### src/rtl/uart_pkg.sv
// Shared types and defaults for the UART transmit arbiter.
// Holds the FSM state encoding and the default frame length.
package uart_pkg;

  typedef enum logic [1:0] {IDLE, LOAD, START, WAIT} uart_arb_state_t;

  localparam int UART_FRAME_BITS = 10;

endpackage

### src/rtl/uart_tx_arbiter_rr.sv
// Round-robin requester pick for the UART arbiter. The search starts at rr_ptr and wraps.
// Purely combinational (0 cycles). It never stalls; the caller decides when a pick is accepted.
module rr_arbiter #(
  parameter int NREQ = 2,
  localparam int IW = $clog2(NREQ)
) (
  input  logic [NREQ-1:0] req,
  input  logic [IW-1:0]   rr_ptr,
  output logic [NREQ-1:0] pick_oh,
  output logic [IW-1:0]   pick_idx,
  output logic            any_valid
);

  // The outer loop sets the search order and the inner loop finds the matching index.
  // This keeps every bit select a constant.
  always_comb begin
    pick_oh   = '0;
    pick_idx  = '0;
    any_valid = 1'b0;
    for (int k = 0; k < NREQ; k++) begin
      for (int i = 0; i < NREQ; i++) begin
        if (!any_valid && req[i] && (i == (int'(rr_ptr) + k) % NREQ)) begin
          pick_oh[i] = 1'b1;
          pick_idx   = IW'(i);
          any_valid  = 1'b1;
        end
      end
    end
  end

endmodule

### src/rtl/uart_tx_arbiter.sv
// Round-robin owner of the single UART transmitter. Grant in the request cycle; LOAD, START, then a full frame wait.
// One byte per FRAME_CYCLES+3 cycles. req_ready is held low outside IDLE, so requesters wait.
module uart_tx_arbiter
  import uart_pkg::*;
#(
  parameter int NREQ         = 2,
  parameter int CLKS_PER_BIT = 868,
  parameter int FRAME_BITS   = UART_FRAME_BITS,
  localparam int IW           = $clog2(NREQ),
  localparam int FRAME_CYCLES = CLKS_PER_BIT * FRAME_BITS,
  localparam int CW           = $clog2(FRAME_CYCLES)
) (
  input  logic              clk,
  input  logic              rst,
  input  logic [NREQ-1:0]   req_valid,
  input  logic [NREQ*8-1:0] req_data,
  output logic [NREQ-1:0]   req_ready,
  output logic              uart_sel,
  output logic              wr,
  output logic [7:0]        data_out,
  output logic              byte_ready,
  output logic              t_byte,
  output logic              busy,
  output logic              tx_done,
  output logic [IW-1:0]     grant_id
);

  uart_arb_state_t state_q, state_d;
  logic [IW-1:0]   rr_ptr_q, rr_ptr_d, grant_id_q, grant_id_d, pick_idx;
  logic [CW-1:0]   cnt_q, cnt_d;
  logic [7:0]      data_reg_q, data_reg_d, data_out_q, data_out_d, pick_data;
  logic [NREQ-1:0] pick_oh;
  logic            any_valid, hs;
  logic            uart_sel_q, uart_sel_d, wr_q, wr_d, byte_ready_q, byte_ready_d;
  logic            t_byte_q, t_byte_d, busy_q, busy_d, tx_done_q, tx_done_d;

  rr_arbiter #(.NREQ(NREQ)) u_rr (
    .req       (req_valid),
    .rr_ptr    (rr_ptr_q),
    .pick_oh   (pick_oh),
    .pick_idx  (pick_idx),
    .any_valid (any_valid)
  );

  // Gating with rst keeps req_ready low while reset is asserted, even though state_q already reads IDLE.
  assign req_ready = (rst && state_q == IDLE) ? pick_oh : '0;
  assign hs        = (state_q == IDLE) && any_valid;

  always_comb begin
    pick_data = '0;
    for (int i = 0; i < NREQ; i++) begin
      if (pick_oh[i]) pick_data = req_data[8*i +: 8];
    end
  end

  always_comb begin
    state_d    = state_q;
    rr_ptr_d   = rr_ptr_q;
    grant_id_d = grant_id_q;
    data_reg_d = data_reg_q;
    cnt_d      = '0;
    case (state_q)
      IDLE: begin
        if (hs) begin
          state_d    = LOAD;
          data_reg_d = pick_data;
          grant_id_d = pick_idx;
          rr_ptr_d   = (pick_idx == IW'(NREQ - 1)) ? '0 : pick_idx + IW'(1);
        end
      end
      LOAD:  state_d = START;
      START: state_d = WAIT;
      WAIT: begin
        if (cnt_q == CW'(FRAME_CYCLES - 1)) state_d = IDLE;
        else                                cnt_d   = cnt_q + CW'(1);
      end
      default: state_d = IDLE;
    endcase
    // Outputs are registered from the next state, so they line up with the state they describe.
    uart_sel_d   = (state_d == LOAD) || (state_d == START);
    wr_d         = uart_sel_d;
    byte_ready_d = (state_d == LOAD);
    t_byte_d     = (state_d == START);
    busy_d       = (state_d != IDLE);
    tx_done_d    = (state_d == WAIT) && (cnt_d == CW'(FRAME_CYCLES - 1));
    data_out_d   = uart_sel_d ? data_reg_d : '0;
  end

  always_ff @(posedge clk or negedge rst) begin
    if (!rst) begin
      state_q      <= IDLE;
      rr_ptr_q     <= '0;
      grant_id_q   <= '0;
      data_reg_q   <= '0;
      cnt_q        <= '0;
      uart_sel_q   <= 1'b0;
      wr_q         <= 1'b0;
      byte_ready_q <= 1'b0;
      t_byte_q     <= 1'b0;
      busy_q       <= 1'b0;
      tx_done_q    <= 1'b0;
      data_out_q   <= '0;
    end else begin
      state_q      <= state_d;
      rr_ptr_q     <= rr_ptr_d;
      grant_id_q   <= grant_id_d;
      data_reg_q   <= data_reg_d;
      cnt_q        <= cnt_d;
      uart_sel_q   <= uart_sel_d;
      wr_q         <= wr_d;
      byte_ready_q <= byte_ready_d;
      t_byte_q     <= t_byte_d;
      busy_q       <= busy_d;
      tx_done_q    <= tx_done_d;
      data_out_q   <= data_out_d;
    end
  end

  assign uart_sel   = uart_sel_q;
  assign wr         = wr_q;
  assign byte_ready = byte_ready_q;
  assign t_byte     = t_byte_q;
  assign busy       = busy_q;
  assign tx_done    = tx_done_q;
  assign data_out   = data_out_q;
  assign grant_id   = grant_id_q;

endmodule

### config.mk
export PLATFORM = asap7
export DESIGN_NAME = uart_tx_arbiter
export DESIGN_NICKNAME = d
export VERILOG_FILES = /design/src/rtl/uart_pkg.sv /design/src/rtl/uart_tx_arbiter_rr.sv /design/src/rtl/uart_tx_arbiter.sv
export SDC_FILE = /design/constraint.sdc
export NUM_CORES = 1
export LEC_CHECK = 0
export ABC_AREA = 1
export BUFFER_PORTS_ARGS = -buffer_cell BUFx2_ASAP7_75t_R
export CORE_MARGIN = 0.75
export CORE_UTILIZATION = 51
export CORNER = WC
export DETAILED_ROUTE_END_ITERATION = 8
export PLACE_DENSITY = 0.8
export SLEW_MARGIN = 20
export SYNTH_ARGS = -nofsm -noshare
export SYNTH_HDL_FRONTEND = slang
export SYNTH_SLANG_ARGS = --single-unit
### constraint.sdc
# times in ps, capacitances in fF
create_clock -name clk -period 400 [get_ports clk]
set_input_delay 40 -clock clk [delete_from_list [all_inputs] [get_ports clk]]
set_output_delay 40 -clock clk [all_outputs]
set_load 1 [all_outputs]
== Word level (Yosys, flattened, before mapping) ==
Cells that the tools add are included.

* Equal/unequal tests: 9
* Bitwise logic cells: 1
* Reduce and logical (&&, ||, !) cells: 19
* Add/sub/neg operators: 3
* Multiplexer cells: 21

{| class="wikitable"
|+ Operators by type and width
! kind !! number
|-
| zero test 32 bit || 2
|-
| 2-to-1 mux 8 bit || 5
|-
| equality test 14 bit (second input constant) || 2
|-
| 2-to-1 mux 14 bit || 2
|-
| adder 14 x 1 -> 14 bit (second input constant) || 1
|-
| logical AND 1 bit || 10
|-
| 2-to-1 mux 1 bit || 10
|-
| equality test 2 bit (second input constant) || 4
|-
| case mux 2 bit (4 select lines) || 1
|-
| 2-to-1 mux 2 bit || 3
|-
| equality test 2 x 1 -> 1 bit (second input constant) || 2
|-
| zero test 1 bit || 3
|-
| adder 1 bit (second input constant) || 2
|-
| equality test 2 bit (first input constant) || 1
|-
| zero test 2 bit || 1
|-
| AND reduction 2 bit || 1
|-
| nonzero test 2 bit || 1
|-
| bitwise AND 1 bit (first input constant) || 1
|-
| logical OR 1 bit || 1
|}

* Output and inout bits: 17
* Bits of input ports: 20
* Register bits after elaboration: 39

== Longest topological paths before layout ==
Gate-level depths: netlist of the first run.

* Depth in word-level cells: 21
* Gate-level depth with buffers: 9

== Hierarchy ==
Synthesis of the first run repeated with hierarchy kept, for this count alone.

* Cells, all modules: 204
* Area total of the unflattened synthesis: 29.714 um^2

{| class="wikitable"
|+ Modules (own cells, without submodules)
! module !! area an instance (um^2) !! times used !! sequential area each (um^2) !! cells an instance
|-
| uart_tx_arbiter || 29.087 || 1 || 14.784 || 197
|-
| rr_arbiter || 0.627 || 1 || 0.000 || 7
|}

== Least setup slack after synthesis of the first run ==
Ideal clock, no wire load.

* Path kind: register -> register
* From: register cnt_q[0]
* To: register tx_done_q, in the netlist tx_done
* Period minus slack after synthesis: 396.4 ps
* Slack: 3.6 ps
* Data required time: 363.3 ps
* Stages on the path, launching flop included: 8
* Arrival: 359.7 ps
* Cells stage by stage: DFFASRHQNx1 > NOR3x2 > NAND2x2 > INVx1 > AO21x1 > AOI21x1 > NAND3x1 > NOR3x2

* Longest elaborated chain between the ends: 5
* Elaborated cells between the ends (all ways): 9
* Those cells by class: 1 x add/sub; 3 x eq/ne; 4 x mux; 1 x reduce/logical

{| class="wikitable"
|+ Ends and longest elaborated chain
! what !! line !! RTL
|-
| from (decl) || uart_tx_arbiter.sv:30 || <nowiki>logic [CW-1:0] cnt_q, cnt_d;</nowiki>
|-
| from (signal assigned) || uart_tx_arbiter.sv:108 || <nowiki>cnt_q <= cnt_d;</nowiki>
|-
| adder 14 x 1 -> 14 bit / equality test 14 bit (equally long branches) || uart_tx_arbiter.sv:75, uart_tx_arbiter.sv:74 ||
|-
| 2-to-1 mux 14 bit (*) || uart_tx_arbiter.sv:74 || <nowiki>if (cnt_q == CW'(FRAME_CYCLES - 1)) state_d = IDLE;</nowiki>
|-
| 2-to-1 mux 14 bit (*) || uart_tx_arbiter.sv:62 || <nowiki>case (state_q)</nowiki>
|-
| via cnt_d[6] || uart_tx_arbiter.sv:30 ||
|-
| equality test 14 bit (*) || uart_tx_arbiter.sv:85 || <nowiki>tx_done_d = (state_d == WAIT) && (cnt_d == CW'(FRAME_CYCLES - 1));</nowiki>
|-
| logical AND 1 bit (*) || uart_tx_arbiter.sv:85 ||
|-
| via tx_done_d || uart_tx_arbiter.sv:35 || <nowiki>logic t_byte_q, t_byte_d, busy_q, busy_d, tx_done_q, tx_done_d;</nowiki>
|-
| to (signal assigned) || uart_tx_arbiter.sv:114 || <nowiki>tx_done_q <= tx_done_d;</nowiki>
|-
| to (decl) || uart_tx_arbiter.sv:35 ||
|}

Mark *: on every way through the listed nets, which the timed path passes. The rest lies on a longest branch.
A chain may end at the register's enable or synchronous reset.

== Worst setup path after layout of the first run ==
* From: register cnt_q[1]
* To: register tx_done_q, in the netlist tx_done

The elaborated chain is that of the path after synthesis.

==> flow_metrics.py, run 1 <==
metrics = {
    "floorplan": {
        "die-height_um": 9.28,
        "die-width_um": 9.28,
        "ios": 37,
        "fp.dieArea_um2": 86.1,
        "row_count": 28,
        "design.core.area_um2": 58.4,
        "start_util": 0.528,
    },
    "placement": {
        "place_congestion": 0.531,
        "dp_hpwl_um": 419,
        "place_inst": 351,
        "place_area_um2": 37.2,
        "io_buffer_count": 36,
    },
    "logic_synthesis": {
        "yosysMostFrequentCell": "INVx1",
        "synth_cell_types": 24,
        "netlist_top_cells_area": "DFFASRHQNx1 48%, INVx1 6.5%, AND2x2 4.8%",
        "yosysSeqAreaShare": 0.479,
        "synth_top_area_cell": "DFFASRHQNx1",
        "netlist_area_um2": 30.9,
        "syn_area_per_cell_um2": 0.145,
        "synth_top_cells_by_count": "46 x INVx1, 39 x DFFASRHQNx1, 17 x AND2x2, 17 x NOR2x1, 14 x NAND2x1",
        "yosysWarnings": 1,
        "synthFlopType": "DFFASRHQNx1",
        "async_reset_ff_frac": 1.00,
        "synthCells": 213,
        "yosysTopAreaCellShare": 0.479,
        "ys_ff_latch": 39,
    },
    "cells_and_area": {
        "fin_util": 0.686,
        "num_antenna_cells": 0,
        "final_cells": 385,
        "num-nets-final": 348,
        "post-route-cell-area_um2": 40.0,
        "drive_above_1_share": 0.383,
        "syn2layout_area_growth_pct": 29.7,
    },
    "timing": {
        "finalHoldViolations": 0,
        "fmax_mhz": 2570,
        "drv_slew": 0,
        "finClkSkew_ps": 7.66,
        "rsz0062_at_grt": "yes",
        "setup_tns_ps": 0,
        "tightest_slew_ps": 107,
        "setup_viol": 0,
        "finalCriticalPeriod_ps": 389,
        "period_share": 0.973,
        "slew_headroom": 0.666,
    },
    "critical_path": {
        "cp_cell_sequence": "BUFx2 -> NOR3x2 -> BUFx2 -> NAND2x1 -> OAI21x1 -> NOR2x2 -> NOR2x1 -> NAND3x1 -> NOR3x2",
        "critical_path_required_ps": 452,
        "crit_fanout": 2,
        "worstSetupEndpointType": "flip-flop",
        "rr_worst_depth": 9,
        "path_buf_inv": 2,
        "path_depth": 9,
        "crit_path_start_kind": "flip-flop",
        "worst-setup-path-type": "flip-flop to flip-flop",
        "max_stage_delay_ps": 104,
        "crit_family": "simple AND/OR/NAND/NOR gates",
        "critPathSlowestCell": "DFFASRHQNx1",
        "arrival_ps": 441,
    },
    "clock_network": {
        "clkSinkCount": 39,
        "cts_buffer_depth": 2,
        "cts_tree": "done",
        "htree_levels": 2,
        "path_clk_slew_ps": 55,
        "root_buffer": "BUFx2",
        "insertion_delay_ps": 79,
        "cts_buffers": 5,
    },
    "power": {
        "max-vdd-ir-drop_mv": 1.19,
        "cellPowerDensity_mw_per_mm2": 3020,
        "p_leak_nw": 454,
        "power_mw": 0.121,
    },
    "min_path": {
        "hold_path.class": "input pin to flip-flop",
        "holdPathStages": 3,
    },
    "global_route": {
        "grt_pass1_wl_um": 895,
        "grt_overflow": 0,
        "grt_max_degree": 38,
        "first_global_vias": 2090,
        "grt.total_usage": 0.0817,
    },
    "routing": {
        "remaining_drc_errors": 0,
        "vias_per_cell": 5.57,
        "ant_nets": 0,
        "drt_first_pass_iters": 3,
        "wl_m2_um": 180,
        "dr.max_layer_used": "M5",
        "wl_m4_um": 47,
        "avgRoutedWirePerCell_um": 1.41,
        "drt_iter0_drc": 35,
        "wirelength_um": 542,
        "wl_m3_um": 285,
        "vias": 2146,
    },
    "job": {
        "drv_cap": 0,
    },
    "outcome": {
        "status": "complete, no violations",
    },
}
worst min-delay path: stages:
cell	delay [ps]
BUFx2	23
AND3x1	21
AO221x1	36
per-stage QoR:
step	hold WS, ps	setup slack [ps]
2_1_floorplan	11.8	3.59
3_3_place_gp	37.1	12.5
5_1_grt	3.21	-4.28
3_5_place_dp	37.2	5.15
4_1_cts	9.08	3.14
6_report	10.3	11.0
worst paths after layout:
check                                  from            end  slack [ps]
worst min register to register     grant_id       grant_id         101
worst min-delay path            req_data[5]  data_reg_q[5]          10
max in group asynchronous               rst           busy         269
min in group asynchronous               rst    data_out[2]          16
worst max-delay path               cnt_q[1]        tx_done          11
worst max register to register     cnt_q[1]        tx_done          11
cell usage in the layout (no fill, tap or decap):
master and instances:
BUFx2 82, INVx1 45, DFFASRHQNx1 39, TIEHIx1 39, NOR2x1 17, AND2x2 17, NAND2x1 13, AND3x1 10
AOI21x1 9, AO221x1 8, NOR2x2 7, NAND3x1 7, AO21x1 7, NAND2x2 4, NOR3x2 3, NOR3x1 3
OAI21x1 3, BUFx3 3, INVx2 2, OR3x1 2, INVx3 2, BUFx6f 2, XOR2x2 1, AND2x4 1
AO21x2 1, AND4x1 1, BUFx10 1
routing by layer:
layer | GRT usage | vias up
M7 | 0 | -
M6 | 0 | 0
M5 | 0.0351 | 0
M4 | 0.0227 | 32
M3 | 0.173 | 112
M2 | 0.167 | 1165
M1 | - | 837
registers in the layout (all words and copies together) (netlist names):
signal	count
t_byte	1
data_out	8
rr_ptr_q	1
cnt_q	14
state_q	2
grant_id	1
wr	1
tx_done	1
busy	1
byte_ready	1
data_reg_q	8
power by group:
group          internal, mW  switching (mW)
sequential           0.0624        0.000638
clock                0.0137          0.0298
combinational       0.00639         0.00749
total                0.0824          0.0379
what timing repair did:
item	4_1_cts	5_1_grt
endpoints found under the hold margin	10	0
endpoints found under the setup margin	2	5
resized for setup	1	3
setup buffers	6	4
hold buffers	14	0
pin swaps	1	1
cell families after synthesis:
group / after synthesis / synth area share
xor+xnor: 1 / 0.00520
buf+inv: 59 / 0.103
flops: 39 / 0.479
other cells: 1 / 0.00142
simple gates: 85 / 0.306
compound gates: 28 / 0.106
cell type report:
cell class	instances	area (µm²)
Clock inverter	2	0.146
Timing Repair Buffer	82	6.30
Tap cell	56	1.63
Multi-Input combinational cell	114	12.9
Inverter	47	2.08
Clock buffer	6	0.437
Fill cell	298	18.4
Sequential cell	39	14.8
Tie cell	39	1.71
No activity file was read; power rests on OpenSTA's default activity.
==> run 2: changes to the inputs <==
- ABC_AREA: 1 -> default
- CORE_UTILIZATION: 51 -> 50
==> flow_metrics.py, run 2 <==
metrics = {
    "global_route": {
        "grt.total_usage": 0.0792,
        "grt_overflow": 0,
        "grt_max_degree": 36,
        "grt_pass1_wl_um": 779,
        "first_global_vias": 1900,
    },
    "cells_and_area": {
        "multi_input_area_um2": 10.6,
        "fin_util": 0.689,
        "num-nets-final": 314,
        "layout_commonest_cell": "BUFx2",
        "drive_above_1_share": 0.464,
        "final_cells": 349,
        "syn2layout_area_growth_pct": 36.4,
        "regMostFlops": "cnt_q",
        "nFillCells": 275,
        "largest_reg_flops": 14,
        "seq_area_um2": 14.8,
        "num_antenna_cells": 0,
        "final_cell_mix": "81 x BUFx2, 39 x DFFASRHQNx1, 39 x TIEHIx1",
    },
    "logic_synthesis": {
        "yosysWarnings": 1,
        "yosysSeqAreaShare": 0.547,
        "syn_area_per_cell_um2": 0.157,
        "yosysMostFrequentCell": "DFFASRHQNx1",
        "ys_ff_latch": 39,
        "async_reset_ff_frac": 1.00,
        "yosysTopAreaCellShare": 0.547,
        "synthCells": 172,
        "synth_cell_types": 33,
        "netlist_area_um2": 27.0,
        "synth_top_cells_by_count": "39 x DFFASRHQNx1, 28 x INVx1, 15 x AND2x2, 11 x AO21x1, 10 x NAND2x1",
        "synth_top_area_cell": "DFFASRHQNx1",
        "synthFlopType": "DFFASRHQNx1",
        "netlist_top_cells_area": "DFFASRHQNx1 55%, AND2x2 4.9%, INVx1 4.5%",
    },
    "timing": {
        "finClkSkew_ps": 9.08,
        "finalHoldViolations": 0,
        "tightest_slew_ps": 226,
        "setup_viol": 5,
        "rsz0062_at_grt": "yes",
        "slew_headroom": 0.294,
        "fin_ws_ps": -36.8,
        "drv_slew": 0,
        "fmax_mhz": 2290,
        "finalCriticalPeriod_ps": 437,
        "period_share": 1.09,
    },
    "power": {
        "power_mw": 0.234,
        "p_leak_nw": 386,
        "cellPowerDensity_mw_per_mm2": 6330,
        "max-vdd-ir-drop_mv": 1.97,
    },
    "placement": {
        "io_buffer_count": 36,
        "place_inst": 319,
        "pre_cts_slack_ps": -40.3,
        "dp_hpwl_um": 343,
        "place_congestion": 0.543,
    },
    "critical_path": {
        "crit_start": "cnt_q[0]",
        "rr_worst_depth": 5,
        "worstReg2RegEnd": "tx_done",
        "r2r_start": "cnt_q[0]",
        "worstSetupEndpointType": "flip-flop",
        "crit_path_start_kind": "flip-flop",
        "critical_path_required_ps": 455,
        "crit_fanout": 6,
        "worst-setup-path-type": "flip-flop to flip-flop",
        "r2r_slack_ps": -37,
        "arrival_ps": 492,
    },
    "clock_network": {
        "htree_levels": 2,
        "insertion_delay_ps": 80,
        "clkSinkCount": 39,
        "cts_buffer_depth": 2,
        "cts_tree": "done",
        "path_clk_slew_ps": 55,
        "cts_buffers": 5,
        "root_buffer": "BUFx2",
    },
    "min_path": {
        "hold_path.class": "input pin to flip-flop",
        "holdPathEnd": "data_reg_q[3]",
        "holdPathStages": 3,
        "hp-start": "req_data[11]",
    },
    "floorplan": {
        "fp.dieArea_um2": 78.4,
        "start_util": 0.505,
        "die-height_um": 8.85,
        "die-width_um": 8.85,
        "design.core.area_um2": 53.5,
        "ios": 37,
        "row_count": 27,
    },
    "routing": {
        "wirelength_um": 472,
        "ant_nets": 0,
        "vias": 1942,
        "drt_first_pass_iters": 3,
        "vias_per_cell": 5.56,
        "avgRoutedWirePerCell_um": 1.35,
        "drt_iter0_drc": 53,
        "remaining_drc_errors": 0,
    },
    "outcome": {
        "status": "finished, violations left",
        "failed_checks": "negative setup slack",
    },
    "job": {
        "drv_cap": 0,
    },
}
-- run 2: changes by cell type after synthesis, moves of 7 or more --
cell     previous run  this run
INVx1              46        28
NOR2x1             17         3
AOI21x1             9         1
NAND3x1             7         0
AO221x1             8         0
NOR2x2              7         0
OR2x2               0         8
-- run 2: metal layers --
metal	global-route usage	up-vias	routed length (µm)
M7	0	-	0
M6	0	0	0
M5	0.0341	0	26
M4	0.0251	35	38
M3	0.163	102	248
M2	0.165	1044	158
M1	-	761	-
-- run 2: final cells by class --
cell class / count / area share
inverter: 29 / 0.0348
multi-input combinational: 98 / 0.286
sequential: 39 / 0.401
timing repair buffer: 82 / 0.168
clock inverter: 1 / 0.00237
tie: 39 / 0.0462
tap: 54 / 0.0427
clock buffer: 7 / 0.0194
-- run 2: kinds of logic (layout without fill, tap and decap cells) --
kind of cell    after synthesis  count (layout)  synth area share
simple gates                 65              65             0.238
fa+ha+maj                     1               1           0.00485
xor+xnor                      5               5            0.0307
other cells                   1              39           0.00162
flops                        39              39             0.547
compound gates               27              27             0.114
buf+inv                      34             119            0.0636
-- run 2: power breakdown --
part	switching [mW]	internal (mW)
registers	0.00719	0.0915
clock network	0.0290	0.0242
logic	0.0352	0.0461
-- run 2: metrics by stage --
| step | hold slack (ps) | TNS [ps] | cell area, µm² |
|---|---|---|---|
| after floorplan | 11.8 | -129 | 28.7 |
| after global placement | 39.2 | -70.1 | 34.2 |
| after detailed placement | 40.0 | -89.4 | 34.2 |
| after CTS | 0.450 | -93.5 | 36.5 |
| after global routing | 3.93 | -176 | 36.9 |
| final | 11.6 | -104 | 36.9 |
-- run 2: what timing repair did --
item / 4_1_cts / 5_1_grt
hold buffers: 15 / 1
hold endpoints to repair: 13 / 1
pin swaps: 4 / 3
gates resized for setup: 3 / 4
setup buffers: 3 / 3
setup endpoints to repair: 8 / 13
cloned: 0 / 0
-- run 2: worst max-delay path, cell delays in order, from the launching register on --
cell         delay [ps]
DFFASRHQNx1         103
OR5x1               102
XOR2x2               63
AND4x1               41
AND5x1               56
AND5x2               49
-- run 2: worst max-delay path by stage --
stage	to	slack, ps	cells past startpoint
3_5_place_dp	tx_done	-40	5
6_report	tx_done	-37	5
3_3_place_gp	tx_done	-37	5
2_1_floorplan	tx_done	-61	6
4_1_cts	tx_done	-42	5
5_1_grt	tx_done	-49	5
==> run 3: changes to the inputs <==
- MAX_ROUTING_LAYER: default -> M5
==> flow_metrics.py, run 3 (same netlist as run 2, synthesis figures left out) <==
metrics = {
    "critical_path": {
        "max_stage_delay_ps": 106,
        "crit_start": "cnt_q[3]",
        "critPathSlowestCell": "OR5x1",
        "arrival_ps": 504,
        "critical_path_required_ps": 452,
        "worst-setup-path-type": "flip-flop to flip-flop",
        "crit_fanout": 7,
        "crit_path_start_kind": "flip-flop",
        "cp_cell_sequence": "OR5x1 -> XOR2x2 -> AND4x1 -> AND5x1 -> AND5x2",
        "r2r_start": "cnt_q[3]",
        "worstSetupEndpointType": "flip-flop",
    },
    "placement": {
        "dp_hpwl_um": 347,
        "io_buffer_count": 36,
        "place_congestion": 0.561,
    },
    "timing": {
        "tightest_slew_ps": 228,
        "finalHoldViolations": 0,
        "finClkSkew_ps": 9.09,
        "fmax_mhz": 2220,
        "rsz0062_at_grt": "yes",
        "drv_slew": 0,
        "timing.hold.ws_ps": 10.4,
        "setup_viol": 5,
        "slew_headroom": 0.287,
        "finalCriticalPeriod_ps": 451,
        "fin_ws_ps": -51.3,
        "period_share": 1.13,
    },
    "cells_and_area": {
        "regMostFlops": "cnt_q",
        "drive_above_1_share": 0.455,
        "multi_input_area_um2": 10.6,
        "syn2layout_area_growth_pct": 34.6,
        "num-nets-final": 309,
        "seq_area_um2": 14.8,
        "nFillCells": 278,
        "num_antenna_cells": 0,
        "layout_commonest_cell": "BUFx2",
        "final_cell_mix": "80 x BUFx2, 39 x DFFASRHQNx1, 39 x TIEHIx1",
        "largest_reg_flops": 14,
    },
    "power": {
        "p_switching_mw": 0.0717,
        "p_seq_frac": 0.430,
        "p_leak_nw": 374,
        "p_int_mw": 0.158,
        "power_mw": 0.231,
        "swShare": 0.311,
        "p_comb_frac": 0.351,
        "power_frac_clock": 0.219,
        "cellPowerDensity_mw_per_mm2": 6330,
        "max-vdd-ir-drop_mv": 2.10,
    },
    "min_path": {
        "hold_path.class": "input pin to flip-flop",
        "hp-start": "req_data[10]",
    },
    "routing": {
        "wl_m3_um": 243,
        "remaining_drc_errors": 0,
        "dr.max_layer_used": "M5",
        "wl_m2_um": 157,
        "drt_iter0_drc": 42,
        "ant_nets": 0,
        "wirelength_um": 461,
        "vias_per_cell": 5.58,
        "avgRoutedWirePerCell_um": 1.34,
        "wl_m4_um": 37,
        "vias": 1918,
        "drt_first_pass_iters": 4,
    },
    "floorplan": {
        "start_util": 0.505,
        "design.core.area_um2": 53.5,
        "row_count": 27,
        "die-height_um": 8.85,
        "fp.dieArea_um2": 78.4,
        "die-width_um": 8.85,
        "ios": 37,
    },
    "clock_network": {
        "htree_levels": 2,
        "cts_tree": "done",
        "path_clk_slew_ps": 57,
        "clkSinkCount": 39,
        "root_buffer": "BUFx2",
        "cts_buffers": 5,
        "insertion_delay_ps": 80,
        "cts_buffer_depth": 2,
    },
    "job": {
        "drv_cap": 0,
    },
    "global_route": {
        "grt_max_degree": 36,
        "grt_overflow": 0,
        "grt.total_usage": 0.103,
        "first_global_vias": 1881,
        "grt_pass1_wl_um": 786,
    },
    "outcome": {
        "status": "finished, violations left",
        "failed_checks": "negative setup slack",
    },
}
-- run 3: changes by cell type in the layout (fill, tap and decap cells not counted) --
| cell | change |
|---|---|
| BUFx2 | -1 |
| BUFx6f | -1 |
| AND2x2 | -1 |
| BUFx8 | -2 |
| AND2x4 | +1 |
| BUFx10 | +1 |
| BUFx3 | -2 |
-- run 3: area by class of cell --
cell class / count / area share
Sequential cell: 39 / 0.406
Inverter: 29 / 0.0352
Clock inverter: 1 / 0.00240
Tap cell: 54 / 0.0433
Tie cell: 39 / 0.0469
Clock buffer: 7 / 0.0176
Multi-Input combinational cell: 98 / 0.292
Timing Repair Buffer: 77 / 0.157
-- run 3: worst max-delay path, delay by kind of cell (launching register included) --
family | cells | cell delay, ps
AND/OR/NAND/NOR | 4 | 255
flip-flops | 1 | 104
XOR/XNOR | 1 | 64
-- run 3: through the flow --
stage	worst slack, ps	cells	area (µm²)	util	setup TNS [ps]
6_report	-51.3	344	36.4	0.680	-106
5_1_grt	-63.7	344	36.4	0.680	-182
4_1_cts	-51.6	342	36.2	0.676	-109
3_5_place_dp	-43.1	319	34.2	0.639	-98.3
3_3_place_gp	-37.0	319	34.2	0.639	-70.0
2_1_floorplan	-61.4	210	28.7	-	-129
-- run 3: routing by layer --
layer,GRT usage,vias up
M5,0.0291,0
M1,-,751
M6,-,0
M7,-,-
M2,0.164,1004
M4,0.0293,34
M3,0.164,129
-- run 3: power by group through the flow --
stage | clock [mW] | combinational (mW) | sequential [mW]
after CTS | 0.0506 | 0.0803 | 0.0993
after global routing | 0.0536 | 0.0854 | 0.100
final | 0.0504 | 0.0809 | 0.0992
after floorplan | 0 | 0.0517 | 0.105
after detailed placement | 0 | 0.0754 | 0.102
after global placement | 0 | 0.0749 | 0.101
-- run 3: final timing paths --
| check | to | slack [ps] | cells after the start |
|---|---|---|---|
| max reg2reg | tx_done | -51 | 5 |
| min in group asynchronous | data_reg_q[7] | 22 | 4 |
| max in group asynchronous | cnt_q[9] | 264 | 4 |
| min | data_reg_q[2] | 10 | 3 |
| max | tx_done | -51 | 5 |
| min reg2reg | grant_id | 85 | 1 |
-- run 3: what timing repair did --
| action | CTS | global route |
|---|---|---|
| setup buffers | 0 | 1 |
| endpoints found under the hold margin | 13 | 1 |
| gates resized for setup | 3 | 2 |
| hold buffers | 15 | 1 |
| endpoints found under the setup margin | 9 | 14 |
| pin swaps | 2 | 0 |
